File: src/rtl/mult_div_unit_if.sv
// mult_div_unit_if: request/result bundle between the control FSM and the multiply/divide unit
interface mult_div_unit_if #(parameter int WIDTH = 32);
  logic             start;
  logic             op;
  logic [WIDTH-1:0] op_a;
  logic [WIDTH-1:0] op_b;
  logic [WIDTH-1:0] hi;
  logic [WIDTH-1:0] lo;
  logic             busy;
  logic             done;
  logic             div_zero;
  modport master (output start, op, op_a, op_b, input hi, lo, busy, done, div_zero);
  modport slave  (input start, op, op_a, op_b, output hi, lo, busy, done, div_zero);
endinterface

File: src/rtl/mult_div_unit.sv
// mult_div_unit: iterative signed multiply / restoring divide on magnitudes, sign fixed up at the end
module mult_div_unit #(
  parameter int WIDTH = 32
) (
  input logic              clk,
  input logic              reset,
  mult_div_unit_if.slave   bus
);
  localparam int CW = (WIDTH > 1) ? $clog2(WIDTH) : 1;
  typedef enum logic [1:0] {IDLE, CALC, FIX, DONE} state_t;
  state_t             state, state_n;
  logic               op_q, neg_lo, neg_hi, div_zero_q, is_dz;
  logic [2*WIDTH-1:0] acc, step, prod;
  logic [WIDTH-1:0]   mag_b, hi_q, lo_q, abs_a, abs_b, div_r, fix_hi, fix_lo;
  logic [WIDTH:0]     mul_sum, div_t;
  logic               div_ge;
  logic [CW-1:0]      cnt;
  assign is_dz = bus.op && (bus.op_b == '0);
  // state register
  always_ff @(posedge clk or negedge reset)
    if (!reset) state <= IDLE;
    else        state <= state_n;
  // next state: a divide by zero skips the iteration entirely
  always_comb begin
    state_n = IDLE;
    state_n = (state == IDLE) ? (bus.start ? (is_dz ? DONE : CALC) : IDLE) :
              (state == CALC) ? ((cnt == '0) ? FIX : CALC) :
              (state == FIX)  ? DONE : IDLE;
  end
  // one iteration step: shift-add for mult, compare-subtract for div; acc holds {rem, quotient}
  always_comb begin
    abs_a   = bus.op_a[WIDTH-1] ? -bus.op_a : bus.op_a;
    abs_b   = bus.op_b[WIDTH-1] ? -bus.op_b : bus.op_b;
    mul_sum = {1'b0, acc[2*WIDTH-1:WIDTH]} + (acc[0] ? {1'b0, mag_b} : '0);
    div_t   = acc[2*WIDTH-1:WIDTH-1];
    div_ge  = div_t >= {1'b0, mag_b};
    div_r   = div_ge ? WIDTH'(div_t - {1'b0, mag_b}) : div_t[WIDTH-1:0];
    step    = op_q ? {div_r, acc[WIDTH-2:0], div_ge} : {mul_sum, acc[WIDTH-1:1]};
    prod    = neg_lo ? -acc : acc;
    fix_lo  = op_q ? (neg_lo ? -acc[WIDTH-1:0] : acc[WIDTH-1:0]) : prod[WIDTH-1:0];
    fix_hi  = op_q ? (neg_hi ? -acc[2*WIDTH-1:WIDTH] : acc[2*WIDTH-1:WIDTH]) : prod[2*WIDTH-1:WIDTH];
  end
  // datapath: capture on accepted start, iterate in CALC, publish signed result in FIX
  always_ff @(posedge clk or negedge reset)
    if (!reset) begin
      op_q       <= 1'b0;
      neg_lo     <= 1'b0;
      neg_hi     <= 1'b0;
      div_zero_q <= 1'b0;
      acc        <= '0;
      mag_b      <= '0;
      cnt        <= '0;
      hi_q       <= '0;
      lo_q       <= '0;
    end else if (state == IDLE && bus.start) begin
      op_q       <= bus.op;
      neg_lo     <= bus.op_a[WIDTH-1] ^ bus.op_b[WIDTH-1];
      neg_hi     <= bus.op_a[WIDTH-1];
      div_zero_q <= is_dz;
      acc        <= {{WIDTH{1'b0}}, abs_a};
      mag_b      <= abs_b;
      cnt        <= CW'(WIDTH - 1);
    end else if (state == CALC) begin
      acc        <= step;
      cnt        <= cnt - CW'(1);
    end else if (state == FIX) begin
      hi_q       <= fix_hi;
      lo_q       <= fix_lo;
    end
  assign bus.hi       = hi_q;
  assign bus.lo       = lo_q;
  assign bus.busy     = (state == CALC) || (state == FIX);
  assign bus.done     = (state == DONE);
  assign bus.div_zero = div_zero_q;
endmodule

File: src/flat_wrapper.sv
// flat-port wrapper written by rule: the top's interface ports become plain ports
module mult_div_unit_flat 
#(
  parameter int WIDTH = 32
)
  (clk, reset, bus_start, bus_op, bus_op_a, bus_op_b, bus_hi, bus_lo, bus_busy, bus_done, bus_div_zero);
  mult_div_unit_if #(.WIDTH(WIDTH)) bus_i ();
  input logic clk;
  input logic reset;
  input wire logic [$bits(bus_i.start)-1:0] bus_start;
  input wire logic [$bits(bus_i.op)-1:0] bus_op;
  input wire logic [$bits(bus_i.op_a)-1:0] bus_op_a;
  input wire logic [$bits(bus_i.op_b)-1:0] bus_op_b;
  output wire logic [$bits(bus_i.hi)-1:0] bus_hi;
  output wire logic [$bits(bus_i.lo)-1:0] bus_lo;
  output wire logic [$bits(bus_i.busy)-1:0] bus_busy;
  output wire logic [$bits(bus_i.done)-1:0] bus_done;
  output wire logic [$bits(bus_i.div_zero)-1:0] bus_div_zero;
  assign bus_i.start = bus_start;
  assign bus_i.op = bus_op;
  assign bus_i.op_a = bus_op_a;
  assign bus_i.op_b = bus_op_b;
  assign bus_hi = bus_i.hi;
  assign bus_lo = bus_i.lo;
  assign bus_busy = bus_i.busy;
  assign bus_done = bus_i.done;
  assign bus_div_zero = bus_i.div_zero;
  mult_div_unit #(.WIDTH(WIDTH)) u_core (.clk(clk), .reset(reset), .bus(bus_i));
endmodule
File: config.mk
export PLATFORM = ihp-sg13g2
export DESIGN_NAME = mult_div_unit_flat
export DESIGN_NICKNAME = d
export VERILOG_FILES = /design/src/rtl/mult_div_unit_if.sv /design/src/rtl/mult_div_unit.sv /design/src/flat_wrapper.sv
export SDC_FILE = /design/constraint.sdc
export NUM_CORES = 1
export LEC_CHECK = 0
export ABC_AREA = 1
export BUFFER_PORTS_ARGS = -buffer_cell sg13g2_buf_2
export CORE_MARGIN = 20
export CORE_UTILIZATION = 40
export DETAILED_ROUTE_END_ITERATION = 10
export PLACE_DENSITY = 0.63
export SETUP_SLACK_MARGIN = 0.3
export SKIP_LAST_GASP = 1
export SYNTH_ARGS = -nofsm -noshare
export SYNTH_HDL_FRONTEND = slang
export SYNTH_SLANG_ARGS = --single-unit
File: constraint.sdc
create_clock -name clk -period 3.3 [get_ports clk]
set_clock_uncertainty 0.1 [all_clocks]
set_input_delay 0.165 -clock clk [delete_from_list [all_inputs] [get_ports clk]]
set_output_delay 0.165 -clock clk [all_outputs]
set_load 0.02 [all_outputs]
== After elaboration in Yosys (flattened, before gate mapping) ==
Index checks and enable logic that the tools add are counted.

* Logic and storage cells: 53
* Output and inout bits: 67
* Input port bits: 68
* Bits in registers: 171

* Add/sub/neg operators: 8
* Equal/unequal tests: 3
* Reduce and logical (&&, ||, !) cells: 8
* Magnitude comparators: 1
* Muxes and demuxes: 20
* Bitwise logic cells: 3

{| class="wikitable"
|+ Operator list
! operator !! count
|-
| 2-to-1 mux 32 bit || 8
|-
| 2-to-1 mux 64 bit || 4
|-
| negator 32 bit || 4
|-
| negator 64 bit || 1
|-
| adder 32 x 32 -> 33 bit || 1
|-
| greater-or-equal comparator 33 x 32 -> 1 bit || 1
|-
| zero test 32 bit || 1
|-
| subtractor 32 bit || 1
|-
| 2-to-1 mux 2 bit || 6
|-
| 2-to-1 mux 5 bit || 2
|-
| zero test 5 bit || 1
|-
| subtractor 5 x 1 -> 5 bit (second input constant) || 1
|-
| == test 2 bit (second input constant) || 2
|-
| AND reduction 3 bit || 1
|-
| == test 2 x 1 -> 1 bit (second input constant) || 1
|-
| logical AND 1 bit || 2
|-
| zero test 2 bit || 1
|-
| inverter 1 bit || 2
|-
| nonzero test 2 bit || 1
|-
| logical OR 1 bit || 1
|-
| bitwise XOR 1 bit || 1
|}

== Logic depth before layout (Yosys ltp) ==
Gate-level depths: netlist of run 1.

* Word-level depth: 5
* Depth in mapped cells: 45
* Mapped depth without buffers: 45

== Least setup slack after synthesis of run 1 ==
Ideal clock, no wire load.

* Path type: flip-flop to flip-flop
* Start: register u_core.acc[0]
* End: register u_core.hi_q[29] (netlist: u_core.bus.hi[29])
* Cell stages (with the launch flop): 38
* Data required time: 3.077 ns
* Arrival: 2.875 ns
* Period minus slack after synthesis: 3.098 ns
* Path slack: 0.202 ns
* Buffers on the path: 2
* Library setup time: 0.123 ns
* Cells stage by stage: dfrbpq_1 > buf_16 > inv_16 > nand4_1 > nor2_2 > nand2_2 > nor2_2 > nand3_1 > nor2_2 > nand2_2 > nor2_2 > nand3_1 > nor2_2 > nand2_2 > nor2_2 > nand2_2 > nor3_2 > nand2_2 > [... 2 more ...] > nor2_2 > inv_2 > nor2_2 > inv_2 > nor3_2 > nand3_1 > nor2_2 > nand3_1 > nand2_2 > buf_8 > nand2_2 > nor2b_2 > inv_4 > o21ai_1 > nand3_1 > nand2b_1 > nand3_1 > o21ai_1

* Word-level cells in the longest chain between the ends: 3

{| class="wikitable"
|+ Ends and longest elaborated chain
! item !! line !! RTL
|-
| start: declaration || mult_div_unit.sv:13 || <nowiki>logic [2*WIDTH-1:0] acc, step, prod;</nowiki>
|-
| start signal: assignment || mult_div_unit.sv:60 || <nowiki>acc <= {{WIDTH{1'b0}}, abs_a};</nowiki>
|-
| start signal: assignment || mult_div_unit.sv:64 || <nowiki>acc <= step;</nowiki>
|-
| negator 64 bit || mult_div_unit.sv:39 || <nowiki>prod = neg_lo ? -acc : acc;</nowiki>
|-
| 2-to-1 mux 64 bit || mult_div_unit.sv:39 ||
|-
| 2-to-1 mux 32 bit || mult_div_unit.sv:41 || <nowiki>fix_hi = op_q ? (neg_hi ? -acc[2*WIDTH-1:WIDTH] : acc[2*WIDTH-1:WIDTH]) : prod[2*WIDTH-1:WIDTH];</nowiki>
|-
| end signal: assignment || mult_div_unit.sv:67 || <nowiki>hi_q <= fix_hi;</nowiki>
|-
| end: declaration || mult_div_unit.sv:14 || <nowiki>logic [WIDTH-1:0] mag_b, hi_q, lo_q, abs_a, abs_b, div_r, fix_hi, fix_lo;</nowiki>
|}

No other way between the ends.
A chain may end at the register's enable or synchronous reset.

== Worst setup path after layout of run 1 ==
* Start: register u_core.acc[33]
* End: register u_core.acc[39]

* Word-level cells in the longest chain between the ends: 5
* Elaborated cells on any way between the ends: 7
* Classes of those cells: 2 x add/sub; 1 x order compare; 4 x mux

{| class="wikitable"
|+ Ends and longest elaborated chain
! item !! line !! RTL
|-
| subtractor 32 bit / greater-or-equal comparator 33 x 32 -> 1 bit (equally long branches) || mult_div_unit.sv:37, mult_div_unit.sv:36 ||
|-
| 2-to-1 mux 32 bit || mult_div_unit.sv:37 || <nowiki>div_r = div_ge ? WIDTH'(div_t - {1'b0, mag_b}) : div_t[WIDTH-1:0];</nowiki>
|-
| 2-to-1 mux 64 bit (*) || mult_div_unit.sv:38 || <nowiki>step = op_q ? {div_r, acc[WIDTH-2:0], div_ge} : {mul_sum, acc[WIDTH-1:1]};</nowiki>
|-
| 2-to-1 mux 64 bit (*) || mult_div_unit.sv:63 || <nowiki>end else if (state == CALC) begin</nowiki>
|-
| 2-to-1 mux 64 bit (*) || mult_div_unit.sv:55 || <nowiki>end else if (state == IDLE && bus.start) begin</nowiki>
|}

Every way passes the cells marked *; elsewhere a longest branch is shown, timed or not. The select of a mux whose other input is x is not followed.

==> flow_metrics.env, run 1 <==
export IMPL_initial_utilization=0.408
export IMPL_timing_final_crit_period_ns=4.25
export IMPL_dp_cells=2271
export IMPL_grt_ovfl_total=0
export IMPL_peakVddDrop_mv=19.1
export IMPL_path_max_fanout=2
export IMPL_finalHoldViolCount=0
export IMPL_setup_ws_ns=-0.954
export IMPL_drv_cap=0
export IMPL_final_setup_viol_count=71
export IMPL_dieArea_sq_um=82100
export IMPL_clock_latency_ns=0.39
export IMPL_dpl_hpwl_mm=46.8
export IMPL_cp_arrival_ns=4.41
export IMPL_antenna_found_initial=0
export IMPL_endpoint_kind="register"
export IMPL_grt_pass1_wl_mm=111
export IMPL_hold_path_depth=4
export IMPL_layout_drive_gt1_share=0.166
export IMPL_violations="max-fanout violations, negative setup slack"
export IMPL_rsz0062_at_grt="true"
export IMPL_drc=0
export IMPL_synth_area_top_cells="dfrbpq_1, nand2_1, a21oi_1, nor2_1, xnor2_1"
export IMPL_die_h_um=286
export IMPL_r2r_slack_ns=-0.95
export IMPL_nWellTaps=0
export IMPL_cts_tree="done"
export IMPL_drv_slew=0
export IMPL_cts_clk_slew_worst_paths_ns=0.03
export IMPL_outcome="complete, but fails checks"
export IMPL_core_sq_um=59600
export IMPL_fp_dieW_um=286
export IMPL_wirelength_mm=76.6
export IMPL_rr_endpoint="u_core.acc[39]"
export IMPL_numCtsBuffers=49
export IMPL_gp_congestion=0.525
export IMPL_crit_required_ns=3.46
export IMPL_hold_class="input port to register"
export IMPL_first_pass_iters=5
export IMPL_final_common_cell="buf_1"
export IMPL_portBuffers=134
export IMPL_num_rows=64
export IMPL_grt_max_degree=17
export IMPL_slew_headroom=0.796
export IMPL_clockBufferDepth=3
export IMPL_grtUsageTotal=0.115
export IMPL_ys_warn_count=1
export IMPL_worstMarginPinSlew_ns=0.512
export IMPL_cpMaxStageDelayCell="dfrbpq_2"
export IMPL_synth_top_cell_area_share=0.345
export IMPL_drv_fanout=1
export IMPL_synth_fp_nets=2058
export IMPL_drt_iter0_drc=1352
export IMPL_r2r_start="u_core.acc[33]"
export IMPL_final_cell_mix="buf_1, nand2_1, buf_2"
export IMPL_cpMostUsedCell="buf_1"
export IMPL_endpoint="u_core.acc[39]"
export IMPL_p_per_area_nw_per_um2=502
export IMPL_fin_nets=3082
export IMPL_netlist_area_sq_um=24300
export IMPL_avgRoutedWirePerCell_um=25.3
export IMPL_path_class="register to register"
export IMPL_vias=18042
export IMPL_ys_seq_area_frac=0.345
export IMPL_r2r_cells=47
export IMPL_netlist_instances=1990
export IMPL_clock_sinks=171
export IMPL_grt_pass1_vias=16799
export IMPL_crit_start="u_core.acc[33]"
export IMPL_yosysTopAreaCell="dfrbpq_1"
export IMPL_avgSynthCellArea_sq_um=12.2
export IMPL_p_leak_nw=1820
export IMPL_syn2layout_area_growth_pct=42.0
export IMPL_yosysUniqueCellTypes=34
export IMPL_stdcell_count=3023
export IMPL_slowest_delay_ns=0.20
export IMPL_drtAntennaViolNets=0
export IMPL_ios=135
export IMPL_ys_seq_elements=171
export IMPL_max_freq_mhz=235
export IMPL_num_antenna_cells=0
export IMPL_via_per_inst=5.97
export IMPL_clock_root_buffer="buf_8"
export IMPL_finalPower_mw=17.3
export IMPL_crit_path_start_kind="register"
export IMPL_h_tree_depth=5
export IMPL_post_route_period_util=1.29
==> cells by family (layout without fill, tap and decap cells) <==
group                  after synthesis  in the layout  synth area share
AO/OA/AOI/OAI                      476            476             0.185
XOR/XNOR                           128            128            0.0765
flip-flops                         171            171             0.345
AND/OR/NAND/NOR                    839            839             0.279
buffers and inverters              376           1409             0.115
==> cells in the mapped netlist <==
master	number
inv_16	1
nand3b_1	10
a21o_1	19
nand2_2	11
nor3_2	3
inv_4	5
a21oi_1	235
nor2b_1	25
buf_4	9
inv_2	8
nor2_2	27
a221oi_1	1
a22oi_1	49
nor3_1	42
nand3_1	109
inv_1	219
dfrbpq_1	171
nand2b_2	3
buf_2	15
or2_1	4
nand4_1	11
nor2b_2	1
nand2b_1	22
nor4_1	3
xnor2_1	106
o21ai_1	169
buf_16	1
xor2_1	22
a21oi_2	3
nand2_1	300
and2_1	8
buf_8	18
buf_1	100
nor2_1	260
==> state kept, by name, indices dropped and copies added, names as in the netlist <==
name and count:
u_core.state 2, u_core.cnt 5, u_core.bus.hi 32, u_core.bus.div_zero 1
u_core.op_q 1, u_core.neg_hi 1, u_core.bus.lo 32, u_core.acc 64
u_core.neg_lo 1, u_core.mag_b 32
==> routing by layer <==
layer	GRT usage	wire [um]	vias to the layer above
Metal1	-	-	8612
Metal2	0.285	36300	8160
Metal3	0.168	30200	1230
Metal4	0.0217	9870	40
Metal5	0	160	-
==> layout make-up <==
type                    count  area, sq um
multi-input cells        1443        13600
clock inverters            11         59.9
inverters                 233         1390
clock buffers              49         1500
fillers                  3199        25000
flip-flops and latches    171         8390
repair buffers           1116         9620
==> what timing repair did <==
item,in CTS,in global routing
setup endpoints to repair,67,91
setup buffers,541,83
gates resized for setup,81,181
hold endpoints to repair,67,1
hold buffers,68,1
pin swaps,55,92
==> power by group <==
group / switching, mW / internal (mW) / total (mW)
registers: 0.562 / 4.12 / 4.69
clock network: 0.748 / 1.45 / 2.20
logic: 5.86 / 4.59 / 10.5
==> worst max-delay path, delay by kind of cell (launching register included) <==
kind | cells | cell delay, ns
xor+xnor | 1 | 0.17
compound gates | 3 | 0.26
simple gates | 9 | 0.74
flops | 1 | 0.20
buf+inv | 34 | 2.63
==> worst min-delay path by stage <==
stage,startpoint,end,slack (ns)
floorplan,reset,u_core.acc[10],0.16
CTS,bus_op_a[31],u_core.acc[16],0.0007
detailed placement,u_core.bus.hi[26],u_core.bus.hi[26],0.19
global route,bus_op_b[31],u_core.neg_lo,0.003
finish,bus_op_b[31],u_core.neg_lo,0.03
global placement,u_core.bus.hi[17],u_core.bus.hi[17],0.19
==> metrics by stage <==
step                      hold WS (ns)  instance area, sq um  setup WS [ns]  utilization  setup TNS (ns)
after floorplan                  0.162                 24300          0.214            -               0
after global placement           0.187                 26300         -0.128        0.441          -0.686
after detailed placement         0.185                 26300         -0.200        0.441           -3.21
after CTS                     0.000679                 33300        -0.0749        0.560          -0.649
after global routing           0.00269                 34500          -1.08        0.579          -49.53
final                           0.0291                 34500         -0.954        0.579          -29.85
No activity file was read; power rests on OpenSTA's default activity.
==> run 2, diff against run 1 <==
--- a/config.mk
+++ b/config.mk
@@ -5,14 +5,15 @@
 export SDC_FILE = /design/constraint.sdc
 export NUM_CORES = 1
 export LEC_CHECK = 0
-export ABC_AREA = 1
+export ABC_AREA = 0
 export BUFFER_PORTS_ARGS = -buffer_cell sg13g2_buf_2
 export CORE_MARGIN = 20
 export CORE_UTILIZATION = 40
 export DETAILED_ROUTE_END_ITERATION = 10
-export PLACE_DENSITY = 0.63
+export PLACE_DENSITY = 0.62
 export SETUP_SLACK_MARGIN = 0.3
 export SKIP_LAST_GASP = 1
+export SLEW_MARGIN = 20
 export SYNTH_ARGS = -nofsm -noshare
 export SYNTH_HDL_FRONTEND = slang
 export SYNTH_SLANG_ARGS = --single-unit
==> flow_metrics.env, run 2 <==
export IMPL_outcome="complete, but fails checks"
export IMPL_violations="max-fanout violations"
export IMPL_synth_area_top_cells="dfrbpq_1, o21ai_1, xnor2_1, nand2_1, buf_1"
export IMPL_grt_max_degree=17
export IMPL_hold_ws_ns=0.0261
export IMPL_hold_class="input port to register"
export IMPL_use_metal4=0.000578
export IMPL_slew_headroom=0.829
export IMPL_grtUsageTotal=0.0936
export IMPL_endpoint_kind="register"
export IMPL_nWellTaps=0
export IMPL_ios=135
export IMPL_h_tree_depth=5
export IMPL_initial_utilization=0.408
export IMPL_via_per_inst=6.40
export IMPL_ys_warn_count=1
export IMPL_r2r_slack_ns=0.40
export IMPL_clock_latency_ns=0.38
export IMPL_slowest_delay_ns=0.23
export IMPL_dpl_hpwl_mm=51.2
export IMPL_cp_arrival_ns=3.07
export IMPL_clock_root_buffer="buf_8"
export IMPL_numCtsBuffers=49
export IMPL_peakVddDrop_mv=21.3
export IMPL_drtAntennaViolNets=0
export IMPL_drc=0
export IMPL_die_h_um=298
export IMPL_yosys_area_share_xor_xnor=0.131
export IMPL_cpMaxStageDelayCell="a221oi_1"
export IMPL_yosys_top_cells_count="o21ai_1, nand2_1, buf_1, dfrbpq_1, xnor2_1"
export IMPL_max_freq_mhz=345
export IMPL_worstMarginPinSlew_ns=0.428
export IMPL_core_sq_um=65300
export IMPL_finalHoldViolCount=0
export IMPL_grt_busiest_layer="Metal2"
export IMPL_p_leak_nw=2360
export IMPL_ys_seq_elements=171
export IMPL_p_per_area_nw_per_um2=462
export IMPL_routed_wl_metal4_mm=2.76
export IMPL_crit_family="compound AO/OA/AOI/OAI gates"
export IMPL_path_cells="buf_2 > a22oi_1 > nor4_2 > o21ai_1 > a221oi_1 > or2_1 > a221oi_1 > buf_1 > o21ai_1 > and4_1 > o21ai_1 > a21oi_2 > nand2_1 > a21oi_1 > mux2_1 > nand3_1 > a21o_1"
export IMPL_first_pass_iters=5
export IMPL_antenna_found_initial=0
export IMPL_synth_simple_area_share=0.246
export IMPL_grt_ovfl_total=0
export IMPL_grt_pass1_vias=14609
export IMPL_final_setup_viol_count=0
export IMPL_crit_path_start_kind="register"
export IMPL_vias=15009
export IMPL_critPathBufInv=2
export IMPL_clock_sinks=171
export IMPL_crit_required_ns=3.47
export IMPL_timing_final_crit_period_ns=2.90
export IMPL_layout_drive_gt1_share=0.100
export IMPL_yosysUniqueCellTypes=40
export IMPL_synth_fp_nets=2151
export IMPL_final_common_cell="o21ai_1"
export IMPL_wl_metal3_mm=28.0
export IMPL_path_max_fanout=5
export IMPL_dieArea_sq_um=88800
export IMPL_gr_usage_metal2=0.237
export IMPL_drt_iter0_drc=896
export IMPL_fin_nets=2404
export IMPL_syn2layout_area_growth_pct=13.8
export IMPL_rsz0062_at_grt="true"
export IMPL_num_antenna_cells=0
export IMPL_portBuffers=134
export IMPL_final_cell_mix="o21ai_1, nand2_1, buf_1"
export IMPL_largest_register="u_core.acc"
export IMPL_synth_main_ff_cell="dfrbpq_1"
export IMPL_fp_dieW_um=298
export IMPL_synth_most_common_cell="o21ai_1"
export IMPL_synth_comb_area_leader="simple AND/OR/NAND/NOR gates"
export IMPL_setup_tns_ns=0
export IMPL_drv_fanout=1
export IMPL_grt_pass1_wl_mm=99.2
export IMPL_synth_top_cell_area_share=0.315
export IMPL_netlist_area_sq_um=26600
export IMPL_post_route_period_util=0.877
export IMPL_yosysTopAreaCell="dfrbpq_1"
export IMPL_drv_slew=0
export IMPL_drv_cap=0
export IMPL_avgRoutedWirePerCell_um=27.6
export IMPL_grt_use_metal3=0.147
export IMPL_synthMuxAreaShare=0.00818
export IMPL_drt_metal2_wl_mm=34.0
export IMPL_clockBufferDepth=3
export IMPL_cts_tree="done"
export IMPL_synth_compound_area_frac=0.200
export IMPL_gp_congestion=0.525
export IMPL_cpMostUsedCell="o21ai_1"
export IMPL_avgSynthCellArea_sq_um=12.8
export IMPL_path_class="register to register"
export IMPL_netlist_instances=2083
export IMPL_ys_seq_area_frac=0.315
export IMPL_wirelength_mm=64.7
export IMPL_largest_register_ffs=64
export IMPL_num_rows=67
export IMPL_cts_clk_slew_worst_paths_ns=0.03
## run 2: per-layer routing
| layer | share of wire | up-vias |
|---|---|---|
| Metal4 | 0.043 | 4 |
| Metal2 | 0.53 | 6926 |
| Metal5 | 0.00036 | - |
| Metal3 | 0.43 | 518 |
| Metal1 | - | 7561 |
## run 2: layout make-up
class / count / area (sq um)
flip-flops and latches: 171 / 8390
clock inverters: 11 / 59.9
repair buffers: 461 / 4290
inverters: 80 / 435
multi-input cells: 1573 / 15600
clock buffers: 49 / 1500
fillers: 3985 / 35000
## run 2: kinds of logic (layout without fill, tap and decap cells)
group                     after synthesis  in the layout
AOI/OAI and AO/OA                     554            554
xor gates and xnor gates              240            240
buffers and inverters                 339            601
DFF                                   171            171
muxes                                  12             12
and+or+nand+nor                       767            767
## run 2: metrics by stage
step	power (mW)	utilization	instances	setup slack (ns)	cell area [sq um]
after global routing	15.0	0.465	2345	0.227	30300
after detailed placement	11.5	0.417	2181	0.321	27200
after floorplan	9.89	-	2083	0.542	26600
after global placement	11.4	0.417	2181	0.413	27200
final	14.0	0.465	2345	0.405	30300
after CTS	13.8	0.460	2314	0.305	30000
## run 2: worst register-to-register path, stage delays in order (launching register included)
cell and delay [ns]:
dfrbpq_1 0.19, buf_2 0.11, a22oi_1 0.11, nor4_2 0.22, o21ai_1 0.17, a221oi_1 0.23
or2_1 0.20, a221oi_1 0.11, buf_1 0.16, o21ai_1 0.15, and4_1 0.21, o21ai_1 0.17
a21oi_2 0.13, nand2_1 0.07, a21oi_1 0.12, mux2_1 0.14, nand3_1 0.07, a21o_1 0.11
## run 2: where the power goes
group	total, mW	switching, mW	internal (mW)
combinational	7.29	4.41	2.88
sequential	4.53	0.556	3.97
clock	2.20	0.746	1.45
## run 2: worst paths after layout
check | end | start | depth (start not counted)
max in group asynchronous | u_core.bus.hi[13] | reset | 6
setup / recovery | u_core.acc[60] | u_core.mag_b[0] | 17
hold / removal | u_core.mag_b[2] | bus_op_b[0] | 4
hold reg to reg | u_core.bus.lo[6] | u_core.bus.lo[6] | 2
min in group asynchronous | u_core.bus.lo[14] | reset | 2
setup reg to reg | u_core.acc[60] | u_core.mag_b[0] | 17
## run 2: repair_timing
item / in CTS / in global routing
endpoints found under the hold margin: 69 / 0
setup buffers: 0 / 31
endpoints found under the setup margin: 0 / 46
gates resized for setup: 0 / 24
hold buffers: 73 / 0
==> run 3, diff against run 2 <==
--- a/config.mk
+++ b/config.mk
@@ -9,9 +9,11 @@
 export BUFFER_PORTS_ARGS = -buffer_cell sg13g2_buf_2
 export CORE_MARGIN = 20
 export CORE_UTILIZATION = 40
+export CTS_BUF_LIST = sg13g2_buf_4
 export DETAILED_ROUTE_END_ITERATION = 10
+export GPL_TIMING_DRIVEN = 0
 export PLACE_DENSITY = 0.62
-export SETUP_SLACK_MARGIN = 0.3
+export SETUP_SLACK_MARGIN = 0.05
 export SKIP_LAST_GASP = 1
 export SLEW_MARGIN = 20
 export SYNTH_ARGS = -nofsm -noshare
==> flow_metrics.env, run 3 (synthesis results as in run 2) <==
export IMPL_outcome="complete, but fails checks"
export IMPL_violations="max-fanout violations"
export IMPL_initial_utilization=0.408
export IMPL_p_sw_mw=6.08
export IMPL_wirelength_mm=77.9
export IMPL_r2r_start="u_core.acc[3]"
export IMPL_avgRoutedWirePerCell_um=30.4
export IMPL_num_antenna_cells=0
export IMPL_vias=16425
export IMPL_p_int_mw=8.20
export IMPL_slowest_delay_ns=0.22
export IMPL_drt_iter0_drc=1392
export IMPL_drv_cap=0
export IMPL_drtAntennaViolNets=0
export IMPL_design_area_sq_um=31900
export IMPL_endpoint_kind="register"
export IMPL_path_max_fanout=3
export IMPL_worstMarginPinSlew_ns=0.436
export IMPL_numCtsBuffers=49
export IMPL_hold_path_depth=4
export IMPL_cp_arrival_ns=3.37
export IMPL_path_class="register to register"
export IMPL_stdcell_count=2565
export IMPL_largest_register_ffs=64
export IMPL_fin_nets=2624
export IMPL_drc=0
export IMPL_grt_ovfl_total=0
export IMPL_hp_start="bus_op_b[31]"
export IMPL_dpl_hpwl_mm=61.2
export IMPL_h_tree_depth=5
export IMPL_r2r_cells=23
export IMPL_grt_pass1_vias=15551
export IMPL_hold_ws_ns=0.0554
export IMPL_final_common_cell="buf_1"
export IMPL_hold_class="input port to register"
export IMPL_path_cells="buf_8 > or4_1 > buf_8 > nor4_2 > and4_1 > buf_2 > nand4_1 > nor4_2 > and4_1 > buf_8 > and3_2 > buf_8 > nor2_2 > nor2_2 > and2_2 > buf_8 > and2_2 > buf_8 > nand2_2 > buf_1 > o21ai_1 > xnor2_1 > o21ai_1"
export IMPL_max_freq_mhz=315
export IMPL_finalHoldViolCount=0
export IMPL_die_h_um=298
export IMPL_rsz0062_at_grt="true"
export IMPL_timing_final_crit_period_ns=3.17
export IMPL_critPathBufInv=8
export IMPL_largest_register="u_core.acc"
export IMPL_layout_drive_gt1_share=0.118
export IMPL_cts_tree="done"
export IMPL_combPwrFrac=0.628
export IMPL_clock_latency_ns=0.43
export IMPL_grtUsageTotal=0.112
export IMPL_r2r_slack_ns=0.13
export IMPL_rr_endpoint="u_core.bus.hi[26]"
export IMPL_place_ws_ns=-0.532
export IMPL_gp_congestion=0.514
export IMPL_hold_path_end="u_core.mag_b[31]"
export IMPL_num_rows=67
export IMPL_dp_cells=2372
export IMPL_placed_cell_area_sq_um=29000
export IMPL_p_leak_nw=2240
export IMPL_syn2layout_area_growth_pct=19.9
export IMPL_antenna_found_initial=1
export IMPL_peakVddDrop_mv=15.9
export IMPL_switching_share=0.426
export IMPL_nWellTaps=0
export IMPL_p_per_area_nw_per_um2=447
export IMPL_final_cell_mix="buf_1, o21ai_1, nand2_1"
export IMPL_clockBufferDepth=3
export IMPL_slew_headroom=0.826
export IMPL_post_route_period_util=0.962
export IMPL_crit_path_start_kind="register"
export IMPL_core_sq_um=65300
export IMPL_grt_max_degree=17
export IMPL_clock_root_buffer="buf_4"
export IMPL_crit_required_ns=3.49
export IMPL_clock_sinks=171
export IMPL_cpMaxStageDelayCell="or4_1"
export IMPL_fp_dieW_um=298
export IMPL_drv_slew=0
export IMPL_pwr_share_clk=0.082
export IMPL_first_pass_iters=5
export IMPL_crit_family="simple AND/OR/NAND/NOR gates"
export IMPL_cts_clk_slew_worst_paths_ns=0.05
export IMPL_final_setup_viol_count=0
export IMPL_dieArea_sq_um=88800
export IMPL_finalPower_mw=14.3
export IMPL_cpMostUsedCell="buf_8"
export IMPL_setup_ws_ns=0.126
export IMPL_portBuffers=124
export IMPL_seq_power_share=0.290
export IMPL_grt_pass1_wl_mm=115
export IMPL_via_per_inst=6.40
export IMPL_drv_fanout=1
export IMPL_ios=135
==> run 3: what timing repair did <==
item | CTS | global route
setup buffers | 10 | 48
hold buffers | 81 | 0
endpoints found under the setup margin | 38 | 50
pin swaps | 13 | 40
hold endpoints to repair | 68 | 0
gates resized for setup | 31 | 44
==> run 3: worst max-delay path by stage <==
stage                         startpoint  depth (start not counted)             endpoint
after floorplan            u_core.acc[1]                         22    u_core.bus.hi[30]
after global placement       bus_op_b[1]                         20  u_core.bus.div_zero
after detailed placement  u_core.acc[32]                         23       u_core.acc[41]
after CTS                    bus_op_a[1]                         21       u_core.acc[31]
after global routing       u_core.acc[3]                         22    u_core.bus.hi[30]
final                      u_core.acc[3]                         23    u_core.bus.hi[26]
==> run 3: layout make-up <==
type / count / area (sq um)
Multi-Input combinational cell: 1573 / 15700
Timing Repair Buffer: 427 / 4370
Clock inverter: 11 / 59.9
Sequential cell: 171 / 8380
Clock buffer: 49 / 711
Buffer: 254 / 2300
Fill cell: 4020 / 33300
Inverter: 80 / 441
==> run 3: power groups by stage <==
| stage | Clock (mW) | Sequential [mW] | Combinational [mW] |
|---|---|---|---|
| 2_1_floorplan | 0 | 4.22 | 5.67 |
| 3_3_place_gp | 0 | 4.16 | 7.68 |
| 3_5_place_dp | 0 | 4.15 | 8.17 |
| 4_1_cts | 1.17 | 4.13 | 8.41 |
| 5_1_grt | 1.27 | 4.18 | 9.73 |
| 6_report | 1.17 | 4.14 | 8.97 |
==> run 3: worst reg2reg max path: stages, from the launching register on <==
cell      delay (ns)
dfrbpq_1        0.19
buf_8           0.08
or4_1           0.22
buf_8           0.09
nor4_2          0.16
and4_1          0.19
buf_2           0.09
nand4_1         0.20
nor4_2          0.21
and4_1          0.20
buf_8           0.09
and3_2          0.15
buf_8           0.08
nor2_2          0.05
nor2_2          0.09
and2_2          0.13
buf_8           0.07
and2_2          0.10
buf_8           0.07
nand2_2         0.05
buf_1           0.09
o21ai_1         0.14
xnor2_1         0.14
o21ai_1         0.07
==> run 3: through the flow <==
step,utilization,setup TNS (ns)
2_1_floorplan,-,0
3_3_place_gp,0.425,0
3_5_place_dp,0.444,-11.19
4_1_cts,0.478,0
5_1_grt,0.489,-0.00167
6_report,0.489,0
==> run 3: per-layer routing <==
metal | share of wire | global-route usage | vias to the layer above | routed length, um
Metal5 | 0.00076 | 0 | - | 59
Metal4 | 0.083 | 0.00857 | 13 | 6480
Metal3 | 0.43 | 0.171 | 819 | 33200
Metal2 | 0.49 | 0.279 | 7595 | 38100
Metal1 | - | - | 7998 | -
